<file path="config.mk">
export PLATFORM = ihp-sg13g2
export DESIGN_NAME = timekeeper_core_flat
export DESIGN_NICKNAME = d
export VERILOG_FILES = /design/src/rtl/timekeeper_core_if.sv /design/src/rtl/timekeeper_core.sv /design/src/flat_wrapper.sv
export SDC_FILE = /design/constraint.sdc
export NUM_CORES = 1
export LEC_CHECK = 0
export BUFFER_PORTS_ARGS = -buffer_cell sg13g2_buf_1
export CORE_MARGIN = 22
export CORE_UTILIZATION = 59
export CTS_CLUSTER_SIZE = 6
export DETAILED_ROUTE_END_ITERATION = 8
export GPL_TIMING_DRIVEN = 0
export PLACE_DENSITY = 0.83
export SLEW_MARGIN = 10
export SYNTH_ARGS = -nofsm -noshare
export SYNTH_HDL_FRONTEND = slang
export SYNTH_SLANG_ARGS = --single-unit
</file>
<file path="constraint.sdc">
create_clock -name clk -period 2.3 [get_ports clk]
set_clock_uncertainty 0.2 [all_clocks]
set_input_delay 0.23 -clock clk [delete_from_list [all_inputs] [get_ports clk]]
set_output_delay 0.23 -clock clk [all_outputs]
set_load 0.005 [all_outputs]
</file>
<file path="src/rtl/timekeeper_core_if.sv">
// Control and time bus between a timekeeper_core and its controller / display path.
// Time words use {hour[23:19], min[18:13], sec[12:7], csec[6:0]}; alarm uses {hour, min, sec}.
interface timekeeper_core_if;
   logic        run;
   logic        down;
   logic        clear;
   logic        load;
   logic [23:0] load_time;
   logic        set_en;
   logic [1:0]  set_field;
   logic        inc;
   logic        dec;
   logic        lap;
   logic        alarm_en;
   logic [16:0] alarm_time;
   logic [23:0] time_out;
   logic [23:0] lap_time;
   logic        lap_valid;
   logic        tick;
   logic        alarm_hit;
   logic        zero_reached;

   modport master (
      output run, down, clear, load, load_time, set_en, set_field, inc, dec, lap,
             alarm_en, alarm_time,
      input  time_out, lap_time, lap_valid, tick, alarm_hit, zero_reached
   );

   modport slave (
      input  run, down, clear, load, load_time, set_en, set_field, inc, dec, lap,
             alarm_en, alarm_time,
      output time_out, lap_time, lap_valid, tick, alarm_hit, zero_reached
   );
endinterface

</file>
<file path="src/rtl/timekeeper_core.sv">
// Parametrised hour/min/sec/centisecond timekeeper with load, set, countdown, lap and alarm.
// All outputs are registered; the whole carry/borrow chain settles in a single edge.
module timekeeper_core #(
   parameter int CLK_HZ       = 100_000_000,
   parameter int TICK_HZ      = 100,
   parameter int HOUR_MAX     = 24,
   parameter int STOP_AT_ZERO = 1
) (
   input  logic             clk,
   input  logic             reset,
   timekeeper_core_if.slave tk
);
   localparam int              DIV      = CLK_HZ / TICK_HZ;
   localparam int              PW       = (DIV > 1) ? $clog2(DIV) : 1;
   localparam logic [PW-1:0]   PRE_LAST = PW'(DIV - 1);
   localparam logic [6:0]      CSEC_TOP = 7'(TICK_HZ - 1);
   localparam logic [6:0]      SEC_TOP  = 7'd59;
   localparam logic [6:0]      HOUR_TOP = 7'(HOUR_MAX - 1);
   localparam logic            STOP_EN  = (STOP_AT_ZERO != 0);

   function automatic logic [6:0] step_up(input logic [6:0] v, input logic [6:0] top);
      logic [6:0] r;
      if (v >= top) begin
         r = 7'd0;
      end else begin
         r = v + 7'd1;
      end
      return r;
   endfunction

   function automatic logic [6:0] step_dn(input logic [6:0] v, input logic [6:0] top);
      logic [6:0] r;
      if (v == 7'd0) begin
         r = top;
      end else begin
         r = v - 7'd1;
      end
      return r;
   endfunction

   function automatic logic [6:0] clamp_to(input logic [6:0] v, input logic [6:0] top);
      return (v > top) ? top : v;
   endfunction

   function automatic logic [23:0] pack_time(input logic [6:0] h, input logic [6:0] m,
                                             input logic [6:0] s, input logic [6:0] c);
      return {h[4:0], m[5:0], s[5:0], c};
   endfunction

   logic [PW-1:0] presc_r, presc_nxt_s;
   logic [23:0]   time_r, time_nxt_s;
   logic [23:0]   lap_time_r;
   logic          lap_valid_r;
   logic          tick_r, upd_r, zero_pend_r, alarm_hit_r, zero_reached_r;

   logic [6:0]    hour_s, min_s, sec_s, csec_s;
   logic [6:0]    t_h_s, t_m_s, t_s_s, t_c_s;
   logic [6:0]    a_h_s, a_m_s, a_s_s;
   logic [23:0]   tick_time_s, adj_time_s, load_clamped_s;
   logic          tick_s, tick_fire_s, upd_s, freeze_s, set_act_s;
   logic          cur_zero_s, next_zero_s, alarm_match_s;

   assign hour_s = {2'b00, time_r[23:19]};
   assign min_s  = {1'b0, time_r[18:13]};
   assign sec_s  = {1'b0, time_r[12:7]};
   assign csec_s = time_r[6:0];

   assign tick_s      = tk.run & ~tk.set_en & (presc_r == PRE_LAST);
   assign tick_fire_s = tick_s & ~tk.clear & ~tk.load;
   assign cur_zero_s  = (time_r == 24'd0);
   assign freeze_s    = STOP_EN & tk.down & cur_zero_s;
   assign upd_s       = tick_fire_s & ~freeze_s;
   assign set_act_s   = tk.set_en & (tk.inc ^ tk.dec) & (tk.set_field != 2'd0);

   // Tick successor: full carry (up) or borrow (down) ripple across all fields.
   always_comb begin
      t_h_s = hour_s;
      t_m_s = min_s;
      t_s_s = sec_s;
      t_c_s = csec_s;
      if (tk.down) begin
         t_c_s = step_dn(csec_s, CSEC_TOP);
         if (csec_s == 7'd0) begin
            t_s_s = step_dn(sec_s, SEC_TOP);
            if (sec_s == 7'd0) begin
               t_m_s = step_dn(min_s, SEC_TOP);
               if (min_s == 7'd0) begin
                  t_h_s = step_dn(hour_s, HOUR_TOP);
               end else begin
                  t_h_s = hour_s;
               end
            end else begin
               t_m_s = min_s;
            end
         end else begin
            t_s_s = sec_s;
         end
      end else begin
         t_c_s = step_up(csec_s, CSEC_TOP);
         if (csec_s >= CSEC_TOP) begin
            t_s_s = step_up(sec_s, SEC_TOP);
            if (sec_s >= SEC_TOP) begin
               t_m_s = step_up(min_s, SEC_TOP);
               if (min_s >= SEC_TOP) begin
                  t_h_s = step_up(hour_s, HOUR_TOP);
               end else begin
                  t_h_s = hour_s;
               end
            end else begin
               t_m_s = min_s;
            end
         end else begin
            t_s_s = sec_s;
         end
      end
   end

   assign tick_time_s = pack_time(t_h_s, t_m_s, t_s_s, t_c_s);
   assign next_zero_s = (tick_time_s == 24'd0);

   // Set-mode adjust: selected field only, wraps within its own range, csec untouched.
   always_comb begin
      a_h_s = hour_s;
      a_m_s = min_s;
      a_s_s = sec_s;
      case (tk.set_field)
         2'd1: a_s_s = tk.inc ? step_up(sec_s, SEC_TOP)   : step_dn(sec_s, SEC_TOP);
         2'd2: a_m_s = tk.inc ? step_up(min_s, SEC_TOP)   : step_dn(min_s, SEC_TOP);
         2'd3: a_h_s = tk.inc ? step_up(hour_s, HOUR_TOP) : step_dn(hour_s, HOUR_TOP);
         default: a_s_s = sec_s;
      endcase
   end

   assign adj_time_s     = pack_time(a_h_s, a_m_s, a_s_s, csec_s);
   assign load_clamped_s = pack_time(clamp_to({2'b00, tk.load_time[23:19]}, HOUR_TOP),
                                     clamp_to({1'b0, tk.load_time[18:13]}, SEC_TOP),
                                     clamp_to({1'b0, tk.load_time[12:7]}, SEC_TOP),
                                     clamp_to(tk.load_time[6:0], CSEC_TOP));
   assign alarm_match_s  = (time_r[23:7] == tk.alarm_time) & (csec_s == 7'd0);

   // Next time value by priority clear > load > set adjust > tick.
   always_comb begin
      time_nxt_s = time_r;
      if (tk.clear) begin
         time_nxt_s = 24'd0;
      end else if (tk.load) begin
         time_nxt_s = load_clamped_s;
      end else if (set_act_s) begin
         time_nxt_s = adj_time_s;
      end else if (upd_s) begin
         time_nxt_s = tick_time_s;
      end else begin
         time_nxt_s = time_r;
      end
   end

   // Prescaler: restarts on clear/load, holds when stopped or in set mode.
   always_comb begin
      presc_nxt_s = presc_r;
      if (tk.clear || tk.load) begin
         presc_nxt_s = '0;
      end else if (tk.run && !tk.set_en) begin
         presc_nxt_s = (presc_r == PRE_LAST) ? '0 : presc_r + PW'(1);
      end else begin
         presc_nxt_s = presc_r;
      end
   end

   // State and output registers; event pulses trail their tick update by one cycle.
   always_ff @(posedge clk or posedge reset) begin
      if (reset) begin
         presc_r        <= '0;
         time_r         <= 24'd0;
         lap_time_r     <= 24'd0;
         lap_valid_r    <= 1'b0;
         tick_r         <= 1'b0;
         upd_r          <= 1'b0;
         zero_pend_r    <= 1'b0;
         alarm_hit_r    <= 1'b0;
         zero_reached_r <= 1'b0;
      end else begin
         presc_r <= presc_nxt_s;
         time_r  <= time_nxt_s;
         if (tk.clear) begin
            lap_time_r     <= 24'd0;
            lap_valid_r    <= 1'b0;
            tick_r         <= 1'b0;
            upd_r          <= 1'b0;
            zero_pend_r    <= 1'b0;
            alarm_hit_r    <= 1'b0;
            zero_reached_r <= 1'b0;
         end else begin
            if (tk.lap) begin
               lap_time_r  <= time_r;
               lap_valid_r <= 1'b1;
            end
            tick_r         <= tick_fire_s;
            upd_r          <= upd_s;
            zero_pend_r    <= upd_s & STOP_EN & tk.down & ~cur_zero_s & next_zero_s;
            alarm_hit_r    <= upd_r & tk.alarm_en & alarm_match_s;
            zero_reached_r <= zero_pend_r;
         end
      end
   end

   assign tk.time_out     = time_r;
   assign tk.lap_time     = lap_time_r;
   assign tk.lap_valid    = lap_valid_r;
   assign tk.tick         = tick_r;
   assign tk.alarm_hit    = alarm_hit_r;
   assign tk.zero_reached = zero_reached_r;
endmodule

</file>
<file path="src/flat_wrapper.sv">
// flat-port wrapper written by rule: the top's interface ports become plain ports
module timekeeper_core_flat 
#(
   parameter int CLK_HZ       = 100_000_000,
   parameter int TICK_HZ      = 100,
   parameter int HOUR_MAX     = 24,
   parameter int STOP_AT_ZERO = 1
)
  (clk, reset, tk_run, tk_down, tk_clear, tk_load, tk_load_time, tk_set_en, tk_set_field, tk_inc, tk_dec, tk_lap, tk_alarm_en, tk_alarm_time, tk_time_out, tk_lap_time, tk_lap_valid, tk_tick, tk_alarm_hit, tk_zero_reached);
  timekeeper_core_if tk_i ();
  input  logic clk;
  input  logic reset;
  input wire logic [$bits(tk_i.run)-1:0] tk_run;
  input wire logic [$bits(tk_i.down)-1:0] tk_down;
  input wire logic [$bits(tk_i.clear)-1:0] tk_clear;
  input wire logic [$bits(tk_i.load)-1:0] tk_load;
  input wire logic [$bits(tk_i.load_time)-1:0] tk_load_time;
  input wire logic [$bits(tk_i.set_en)-1:0] tk_set_en;
  input wire logic [$bits(tk_i.set_field)-1:0] tk_set_field;
  input wire logic [$bits(tk_i.inc)-1:0] tk_inc;
  input wire logic [$bits(tk_i.dec)-1:0] tk_dec;
  input wire logic [$bits(tk_i.lap)-1:0] tk_lap;
  input wire logic [$bits(tk_i.alarm_en)-1:0] tk_alarm_en;
  input wire logic [$bits(tk_i.alarm_time)-1:0] tk_alarm_time;
  output wire logic [$bits(tk_i.time_out)-1:0] tk_time_out;
  output wire logic [$bits(tk_i.lap_time)-1:0] tk_lap_time;
  output wire logic [$bits(tk_i.lap_valid)-1:0] tk_lap_valid;
  output wire logic [$bits(tk_i.tick)-1:0] tk_tick;
  output wire logic [$bits(tk_i.alarm_hit)-1:0] tk_alarm_hit;
  output wire logic [$bits(tk_i.zero_reached)-1:0] tk_zero_reached;
  assign tk_i.run = tk_run;
  assign tk_i.down = tk_down;
  assign tk_i.clear = tk_clear;
  assign tk_i.load = tk_load;
  assign tk_i.load_time = tk_load_time;
  assign tk_i.set_en = tk_set_en;
  assign tk_i.set_field = tk_set_field;
  assign tk_i.inc = tk_inc;
  assign tk_i.dec = tk_dec;
  assign tk_i.lap = tk_lap;
  assign tk_i.alarm_en = tk_alarm_en;
  assign tk_i.alarm_time = tk_alarm_time;
  assign tk_time_out = tk_i.time_out;
  assign tk_lap_time = tk_i.lap_time;
  assign tk_lap_valid = tk_i.lap_valid;
  assign tk_tick = tk_i.tick;
  assign tk_alarm_hit = tk_i.alarm_hit;
  assign tk_zero_reached = tk_i.zero_reached;
  timekeeper_core #(.CLK_HZ(CLK_HZ), .TICK_HZ(TICK_HZ), .HOUR_MAX(HOUR_MAX), .STOP_AT_ZERO(STOP_AT_ZERO)) u_core (.clk(clk), .reset(reset), .tk(tk_i));
endmodule
</file>
==> results.md, run 1 <==
* DR WL Metal4 at about 3.1 mm
* Routed len/inst at 29.0 um
* Slew HR at 0.845
* Initial antenna violation count at 0
* Syn_nets at around 880
* Hold Path Class: in -> reg
* Mux cell area share after synthesis at 0.0166
* Violated checks: max-fanout violations
* Largest net degree at the start of global routing at 17
* Setup crit start: u_core.tk.time_out[11]
* Clk pin slew, worst setup/hold paths at ~0.040 ns
* Synth-to-layout area growth at 19.3%
* Routed WL at 30.5 mm
* Largest stage delay, worst path at 0.30 ns
* # port buffers at a little over 100
* Flop-to-flop setup slack at 0.09 ns
* I/O Pins at around 110
* Vias in the first global route at 6790
* Simple-Gate Fraction of Synth Area at 0.321
* Mapped Cells at ~820
* DR WL Metal3 at between 10 and 15 mm
* Setup-failing EPs final at 0
* CTS Sinks at 74
* CTS buffer count at 17
* Max FO, Critical Path at 8
* Clock root buffer master: buf_4
* Total grt overflow at 0
* Top routing layer in use: Metal5
* First-pass GRT wire length at approximately 47 mm
* Worst-Margin Slew at just under 0.4 ns
* Yosys top cell area share at 0.329
* Unrepaired setup endpoints after global routing: false
* Mapped cell area at about 11000 um2
* Fin. max-slew vios at 0
* Leakage power at approximately 400 nW
* Finished Layout Cells at about 1100
* DR vias/cell at 6.82
* Status: finished with violations
* H-tree levels at 4
* DRC viols at 0
* Worst path cell trace: buf_8, buf_1, or3_1, buf_1, nor4_2, a22oi_1, a221oi_1, nand4_1, nor4_2
* Worst path slowest cell: a221oi_1
* Bufs on Longest Clock Path at 2
* Tot GR Track Use at 0.124
* Post-placement cell count at 994
* Critical Path RT at between 2 and 2.5 ns
* Crit path depth at 9
* Post-synthesis register bit count at 74
* Critical path type: reg -> reg
* Setup crit end: u_core.zero_pend_r
* Area leader, netlist: dfrbpq_1
* Die area at between 30000 and 40000 um2
* RR Endpoint: u_core.zero_pend_r
* Max-Cap Viols at 0
* Final period util at 0.960
* CTS tree: built
* Ant. Diodes at 0
* Path depth of the worst reg2reg path at 9
* XOR/XNOR Fraction of Synth Area at 0.0552
* Rows at 36
* Minimum clock period at 2.21 ns
* Seq/Total Area, Yosys at 0.329
* Initial Utilization at 0.595
* Main combinational cell family by area after synthesis: simple AND/OR/NAND/NOR gates
* WP buf/inv at 3
* Via count at 7180
* Core outline area at between 15000 and 20000 um2
* Routed Antenna Nets at 0
* Achievable clock frequency at roughly 450 MHz
* Final Wtd Congestion at roughly 0.57
* Synth warn at 1
* Family with the most delay on the worst path: simple AND/OR/NAND/NOR gates
* Final Instance Area at between 10000 and 15000 um2
* CP endpoint kind: flop
* Clock Latency Late Sink at about 0.34 ns
* DRT iter0 DRCs at roughly 650
* Unique masters post-synth at 34
* Endpoints failing hold at 0
* TritonRoute pass-1 iters at 7
* Syn avg cell area at 13.4 um2
* Die Wd at roughly 180 um
* # nets final at ~1100
* Critical path arrival at 2.20 ns
* Max-fanout violation count at 1
* Largest cells by area after synthesis: dfrbpq_1, a21oi_1, o21ai_1
* Die H at between 150 and 200 um
* Pwr/cell area at 277 nW/um2
* Post-DP Area at approximately 12000 um2
* Crit start category: flop
* HPWL after DPL at 24.0 mm
* DRT Metal2 WL at 13.4 mm
* Compound-cell area share of the yosys netlist at 0.187
* Max VDD drop at between 0.007 and 0.008 V
* Reg-to-reg critical path startpoint: u_core.tk.time_out[11]
* Tap cell count at 0
* Share of cells above drive strength 1 at 0.0779
[worst min-delay path by stage]
stage / start / end / cells past startpoint
floorplan: u_core.zero_pend_r / u_core.tk.zero_reached / 1
global placement: u_core.zero_pend_r / u_core.tk.zero_reached / 1
detailed placement: u_core.zero_pend_r / u_core.tk.zero_reached / 1
CTS: tk_load_time[18] / u_core.tk.time_out[18] / 4
global route: tk_load_time[19] / u_core.tk.time_out[19] / 4
finish: tk_load_time[18] / u_core.tk.time_out[18] / 4
[flip-flops by register name (all words and copies together), names as in the netlist]
register / flops
u_core.presc_r: 20
u_core.tk.zero_reached: 1
u_core.tk.tick: 1
u_core.upd_r: 1
u_core.tk.time_out: 24
u_core.tk.lap_time: 24
u_core.tk.alarm_hit: 1
u_core.zero_pend_r: 1
u_core.tk.lap_valid: 1
[cells in the mapped netlist]
master,instances
o21ai_1,67
buf_2,19
inv_1,31
nand2_1,76
and3_1,9
or2_1,6
a22oi_1,15
nor2b_1,8
and2_1,14
a221oi_1,27
or3_1,10
mux2_1,8
a21oi_1,72
mux4_1,1
nor3_1,34
nor2_1,64
nor4_2,7
nand3b_1,8
xor2_1,26
a21o_1,17
and4_1,3
nor3_2,5
nor2_2,2
dfrbpq_1,74
nand4_1,29
xnor2_1,16
buf_8,4
nor4_1,20
nand3_1,37
buf_4,11
a21oi_2,2
buf_1,58
nand2b_1,32
or4_1,11
[cells in the final DEF (no fill, tap or decap), types with 3 or more instances in the layout]
cell	count
buf_8	20
nor3_1	33
nor3_2	6
xor2_1	26
and2_1	14
nand3_1	37
nor4_2	8
a22oi_1	15
nand3b_1	8
dlygate4sd3_1	17
buf_2	30
a221oi_1	27
a21o_1	17
nor4_1	19
o21ai_1	67
buf_4	13
or4_1	11
or3_1	10
and4_1	3
nand4_1	29
buf_1	236
and3_1	9
nand2_1	75
inv_1	37
dfrbpq_1	74
nand2b_1	32
mux2_1	8
or2_1	6
xnor2_1	16
a21oi_1	72
nor2b_1	8
nor2_1	64
[kinds of logic (layout without fill, tap and decap cells)]
family / count (synthesis) / count (layout)
compound gates: 200 / 200
mux: 9 / 9
xor+xnor: 42 / 42
buf+inv: 123 / 353
simple gates: 375 / 375
flops: 74 / 74
[power by group]
| group | internal [W] | switching, W | total [W] |
|---|---|---|---|
| clock | 0.000532 | 0.000385 | 0.000918 |
| combinational | 0.000344 | 0.000531 | 0.000876 |
| sequential | 0.00182 | 0.0000244 | 0.00185 |
| total | 0.00270 | 0.000941 | 0.00364 |
[timing repair]
item	in CTS	in global routing
resized for setup	2	9
setup buffers	0	19
setup endpoints to repair	3	15
hold buffers	17	0
pin swaps	0	12
hold endpoints to repair	16	0
[area by class of cell]
cell class / instances / area (um2)
buffer: 92 / 849
clock inverter: 6 / 32.7
fill: 937 / 5390
multi-input combinational: 626 / 6420
timing repair buffer: 207 / 1680
sequential: 74 / 3630
inverter: 31 / 169
clock buffer: 17 / 392
[worst reg2reg max path, delay by kind of cell, from the launching register on]
family | cells | stage delay, ns
flip-flops | 1 | 0.20
AO/OA/AOI/OAI | 2 | 0.49
buffers and inverters | 3 | 0.40
AND/OR/NAND/NOR | 4 | 0.78
[per-layer routing]
metal / GRT usage / vias to the layer above
Metal3: 0.199 / 462
Metal2: 0.297 / 3263
Metal5: 0 / -
Metal1: - / 3429
Metal4: 0.0134 / 26
[metrics by stage]
stage / util / setup WS [ns] / power [W] / hold slack [ns] / TNS, ns
after floorplan: - / 0.374 / 0.00240 / 0.0464 / 0
after global placement: 0.634 / -0.172 / 0.00262 / 0.0519 / -11.01
after detailed placement: 0.662 / -0.146 / 0.00267 / 0.0505 / -0.217
after CTS: 0.700 / 0.0105 / 0.00360 / 0.00556 / 0
after global routing: 0.710 / 0.00241 / 0.00377 / 0.0216 / 0
final: 0.710 / 0.0920 / 0.00364 / 0.0139 / 0
No activity file was read; power rests on OpenSTA's default activity.
==> inputs of run 2 (changes only) <==
- CORE_UTILIZATION: 59 -> 64
- PLACE_DENSITY: 0.83 -> 0.89
- clock period: 2.3 -> 2.72 ns (I/O delays scaled with it)
==> run 2 against run 1 <==
Against the previous run: the flow still finishes with violations (max-fanout violations); sequential share of layout area grew 0.77 points; routed wire length decreased by 0.68%; highest routed layer unchanged; largest cell class unchanged; via count grew 0.31%; worst hold slack improved by 0.012 ns; combinational power fell by 18%; clock power is 14% lower; critical path depth is 3 higher; power is 16% lower; clock-buffer cell count unchanged.
==> results.md, run 2 (synthesis results as in run 1) <==
* Status: finished with violations
* Violated checks: max-fanout violations
* H-tree levels at 4 (unchanged)
* Final Wtd Congestion at 0.581 (+2.0%)
* Total grt overflow at 0 (unchanged)
* Worst hold slack at 0.0262 ns (+0.0123 ns)
* Hold Path Class: in -> reg
* Minimum clock period at 2.52 ns (+0.311 ns)
* Ant. Diodes at 0 (unchanged)
* Initial Utilization at 0.655 (+0.0604)
* Crit start category: flop
* DRT iter0 DRCs at 702 (+7.7%)
* Die H at 175 um (-3.0%)
* CTS Sinks at 74 (unchanged)
* TritonRoute pass-1 iters at 5 (-2)
* # nets final at 1073 (-2.7%)
* Fin. max-slew vios at 0 (unchanged)
* Critical Path RT at 2.70 ns (+0.41 ns)
* Routed Antenna Nets at 0 (unchanged)
* Post_cts resized at 0 (-2)
* Core outline area at 16800 um2 (-9.2%)
* # port buffers at 101 (unchanged)
* Hold depth at 4 (unchanged)
* Via count at 7202 (+0.31%)
* Critical path arrival at 2.50 ns (+0.30 ns)
* Unrepaired setup endpoints after global routing: false
* Initial antenna violation count at 0 (unchanged)
* Critical path type: reg -> reg
* Setup TNS at 0 ns (unchanged)
* Path depth of the worst reg2reg path at 12 (+3)
* Pwr/cell area at 239 nW/um2 (-14%)
* Clock Latency Late Sink at 0.34 ns (about the same)
* Clk pin slew, worst setup/hold paths at 0.04 ns (about the same)
* DR vias/cell at 7.04 (+3.2%)
* Leakage power at 322 nW (-20%)
* Commonest non-fill, non-tap cells in the layout: buf_1, nand2_1, dfrbpq_1
* Tap cell count at 0 (unchanged)
* Max VDD drop at 0.00386 V (-49%)
* Max-fanout violation count at 1 (unchanged)
* Rows at 34 (-5.6%)
* Achievable clock frequency at 397 MHz (-12%)
* DRC viols at 0 (unchanged)
* Slew HR at 0.838 (-0.00712)
* First-pass GRT wire length at 46.8 mm (about the same)
* Final period util at 0.926 (-0.0339)
* Max-Cap Viols at 0 (unchanged)
* Die Wd at 175 um (-3.0%)
* I/O Pins at 106 (unchanged)
* Worst-Margin Slew at 0.406 ns (+0.0179 ns)
* Die area at 30700 um2 (-5.9%)
* Largest net degree at the start of global routing at 17 (unchanged)
* Endpoints failing hold at 0 (unchanged)
* Clock root buffer master: buf_4
* Routed len/inst at 29.6 um (+2.2%)
* HPWL after DPL at 24.1 mm (+0.64%)
* Max FO, Critical Path at 8 (unchanged)
* CTS buffer count at 17 (unchanged)
* Commonest non-fill, non-tap cell in the layout: buf_1
* Routed WL at 30.3 mm (-0.68%)
* Tot GR Track Use at 0.133 (+0.00850)
* Setup-failing EPs final at 0 (unchanged)
* Bufs on Longest Clock Path at 2 (unchanged)
* CTS tree: built
* CP endpoint kind: flop
* Share of cells above drive strength 1 at 0.0655 (-0.0124)
* Synth-to-layout area growth at 16.1%
* Filler cells at 778 (-17%)
* Vias in the first global route at 6823 (+0.49%)
-- run 2: layout make-up --
type,count,area (um2),share of cell area
repair buffers,177,1350,0.105
multi-input cells,626,6390,0.499
plain buffers,92,847,0.0662
clock inverters,6,32.7,0.00255
clock buffers,17,392,0.0306
flip-flops and latches,74,3630,0.283
inverters,31,169,0.0132
-- run 2: worst paths after layout --
path	start	endpoint	slack [ns]
min in group asynchronous	reset	u_core.tk.time_out[23]	0.16
worst min register to register	u_core.zero_pend_r	u_core.tk.zero_reached	0.06
worst min-delay path	tk_load_time[11]	u_core.tk.time_out[11]	0.03
worst max-delay path	u_core.tk.time_out[6]	u_core.zero_pend_r	0.20
max in group asynchronous	reset	u_core.presc_r[10]	1.27
worst max register to register	u_core.tk.time_out[6]	u_core.zero_pend_r	0.20
-- run 2: critical path, stage by stage, from the launching register on --
cell,delay (ns)
dfrbpq_1,0.20
buf_4,0.11
buf_1,0.18
nand3b_1,0.17
a21oi_1,0.09
buf_2,0.10
buf_1,0.18
buf_2,0.15
buf_1,0.22
a221oi_1,0.12
nor3_1,0.24
nand4_1,0.18
nor4_2,0.21
-- run 2: timing repair --
item,4_1_cts,5_1_grt
setup buffers,0,0
hold buffers,7,0
endpoints found under the hold margin,5,0
setup endpoints to repair,0,0
-- run 2: power by group --
group	total [W]	internal [W]	switching [W]
sequential	0.00156	0.00154	0.0000203
clock	0.000785	0.000450	0.000334
combinational	0.000716	0.000270	0.000445
-- run 2: routing by layer --
metal   track usage  vias up  wire [um]
Metal5            0        -        132
Metal3        0.206      549      13400
Metal4       0.0180       28       3610
Metal1            -     3372          -
Metal2        0.323     3253      13200
-- run 2: per-stage QoR --
| stage | total power (W) | utilization | instances | instance area, um2 | worst slack, ns |
|---|---|---|---|---|---|
| finish | 0.00306 | 0.761 | 1023 | 12800 | 0.201 |
| CTS | 0.00304 | 0.761 | 1023 | 12800 | 0.274 |
| global route | 0.00317 | 0.761 | 1023 | 12800 | 0.0782 |
| detailed placement | 0.00226 | 0.729 | 993 | 12300 | 0.289 |
| floorplan | 0.00203 | - | 823 | 11000 | 0.752 |
| global placement | 0.00221 | 0.699 | 924 | 11800 | 0.235 |
==> inputs of run 3 (changes only) <==
- CELL_PAD_IN_SITES_DETAIL_PLACEMENT: not set -> 1
- CELL_PAD_IN_SITES_GLOBAL_PLACEMENT: not set -> 1
- CORE_UTILIZATION: 64 -> 45
- PLACE_DENSITY: 0.89 -> not set
- PLACE_DENSITY_LB_ADDON: not set -> 0.1
- clock period: 2.72 -> 2.34 ns (I/O delays scaled with it)
==> run 3 against run 2 <==
Against the previous run: the flow finishes with violations (max-fanout violations, negative setup slack); routed wire length is 19% higher; largest power group unchanged; highest routed layer unchanged; register-to-register slack worse by 0.26 ns; sequential share of layout area is 1.3 points lower.
==> results.md, run 3 (synthesis results as in run 1) <==
* Status: finished with violations
* Violated checks: max-fanout violations, negative setup slack
* CTS tree: built
* DR vias/cell at 6.91 (-1.9%)
* Initial Utilization at 0.455 (-0.200)
* Setup-failing EPs final at 1 (+1)
* Achievable clock frequency at 416 MHz (+4.9%)
* Leakage power at 633 nW (+97%)
* Die Wd at 201 um (+14%)
* Area occupied by multi-input gates at 6410 um2 (+0.23%)
* DRT Metal2 WL at 17.8 mm (+35%)
* Pwr/cell area at 315 nW/um2 (+32%)
* Ant. Diodes at 0 (unchanged)
* Finished Layout Cells at 1045 (+2.2%)
* DRT iter0 DRCs at 616 (-12%)
* DRC viols at 0 (unchanged)
* Critical Path RT at 2.27 ns (-0.43 ns)
* Critical path type: reg -> reg
* Bufs on Longest Clock Path at 2 (unchanged)
* Fin. max-slew vios at 0 (unchanged)
* Minimum clock period at 2.40 ns (-0.117 ns)
* Setup TNS at -0.0618 ns (-0.0618 ns)
* Finished Core Util at 0.553 (-0.208)
* HPWL after DPL at 28.6 mm (+19%)
* Final Wtd Congestion at 0.541 (-6.9%)
* Commonest non-fill, non-tap cell in the layout: buf_1
* Hold Path Class: in -> reg
* # port buffers at 101 (unchanged)
* Register area at 3630 um2 (unchanged)
* Routed Antenna Nets at 0 (unchanged)
* Pwr Total at 0.00422 W (+38%)
* CTS buffer count at 17 (unchanged)
* Crit start category: flop
* Vias in the first global route at 7185 (+5.3%)
* Synth-to-layout area growth at 21.4%
* Initial antenna violation count at 0 (unchanged)
* Total grt overflow at 0 (unchanged)
* I/O Pins at 106 (unchanged)
* Routed WL at 36.0 mm (+19%)
* Max-fanout violation count at 1 (unchanged)
* Commonest non-fill, non-tap cells in the layout: buf_1, nand2_1, dfrbpq_1
* First-pass GRT wire length at 53.1 mm (+13%)
* H-tree levels at 4 (unchanged)
* Max VDD drop at 0.00764 V (+98%)
* Top routing layer in use: Metal5
* Die H at 201 um (+14%)
* Tot GR Track Use at 0.119 (-0.0140)
* Endpoints failing hold at 0 (unchanged)
* CP endpoint kind: flop
* Max-Cap Viols at 0 (unchanged)
* Filler cells at 1785 (+130%)
* Die area at 40200 um2 (+31%)
* Share of cells above drive strength 1 at 0.0804 (+0.0149)
* Tap cell count at 0 (unchanged)
* Critical path arrival at 2.33 ns (-0.17 ns)
* Largest net degree at the start of global routing at 17 (unchanged)
* TritonRoute pass-1 iters at 6 (+1)
* Final period util at 1.03 (+0.100)
* Post-DP Area at 12300 um2 (unchanged)
* Core outline area at 24300 um2 (+44%)
* Rows at 41 (+21%)
* # nets final at 1095 (+2.1%)
* Slew HR at 0.841 (+0.00271)
* DR WL Metal4 at 2.50 mm (-31%)
* Worst-Margin Slew at 0.399 ns (-0.00679 ns)
* DR WL Metal3 at 15.6 mm (+16%)
* Final Instance Area at 13400 um2 (+4.6%)
* Clk pin slew, worst setup/hold paths at 0.03 ns (about the same)
* Via count at 7219 (+0.24%)
* Clock Latency Late Sink at 0.31 ns (-0.03 ns)
* Clock root buffer master: buf_8
* Final WS setup at -0.0618 ns (-0.263 ns)
* Post-placement cell count at 993 (unchanged)
* CTS Sinks at 74 (unchanged)
* Max FO, Critical Path at 8 (unchanged)
* Unrepaired setup endpoints after global routing: true
* Routed len/inst at 34.4 um (+16%)
## run 3: what timing repair did
action,CTS,global route
setup buffers,8,12
endpoints found under the setup margin,10,11
hold buffers,7,2
endpoints found under the hold margin,6,2
gates resized for setup,5,11
pin swaps,6,10
## run 3: critical path, stage by stage, from the launching register on
cell,delay (ns)
dfrbpq_1,0.21
buf_8,0.10
buf_2,0.11
or3_1,0.16
buf_1,0.17
nor4_2,0.31
and3_1,0.20
a221oi_1,0.06
buf_2,0.13
nor3_2,0.14
nand4_1,0.17
nor4_2,0.26
## run 3: cell type report
| class | count | share of cell area |
|---|---|---|
| multi-input cells | 626 | 0.478 |
| clock inverters | 6 | 0.00244 |
| flip-flops and latches | 74 | 0.271 |
| clock buffers | 17 | 0.0559 |
| plain buffers | 92 | 0.0632 |
| repair buffers | 199 | 0.117 |
| inverters | 31 | 0.0126 |
## run 3: metrics by stage
stage / worst slack (ns) / hold slack (ns)
global placement: -0.187 / 0.0491
global route: -0.0927 / 0.0310
detailed placement: -0.235 / 0.0512
CTS: -0.0269 / 0.00101
finish: -0.0618 / 0.0377
floorplan: 0.410 / 0.0464
## run 3: path summary, 6_finish.rpt
| kind | from | to | slack, ns | cells after the start |
|---|---|---|---|---|
| setup / recovery | u_core.tk.time_out[11] | u_core.zero_pend_r | -0.06 | 11 |
| hold / removal | tk_load_time[4] | u_core.tk.time_out[4] | 0.04 | 4 |
| setup reg to reg | u_core.tk.time_out[11] | u_core.zero_pend_r | -0.06 | 11 |
| hold reg to reg | u_core.zero_pend_r | u_core.tk.zero_reached | 0.06 | 1 |
| max in group asynchronous | reset | u_core.presc_r[11] | 0.89 | 6 |
| min in group asynchronous | reset | u_core.tk.time_out[14] | 0.21 | 3 |
## run 3: where the power goes
part	internal, W	total (W)	switching [W]
clock network	0.00103	0.00151	0.000480
logic	0.000335	0.000888	0.000553
registers	0.00179	0.00182	0.0000245
total	0.00316	0.00422	0.00106
## run 3: layer usage
layer   up-vias  GRT usage
Metal3      326      0.179
Metal2     3446      0.301
Metal1     3431          -
Metal5        -   0.000615
Metal4       16    0.00944
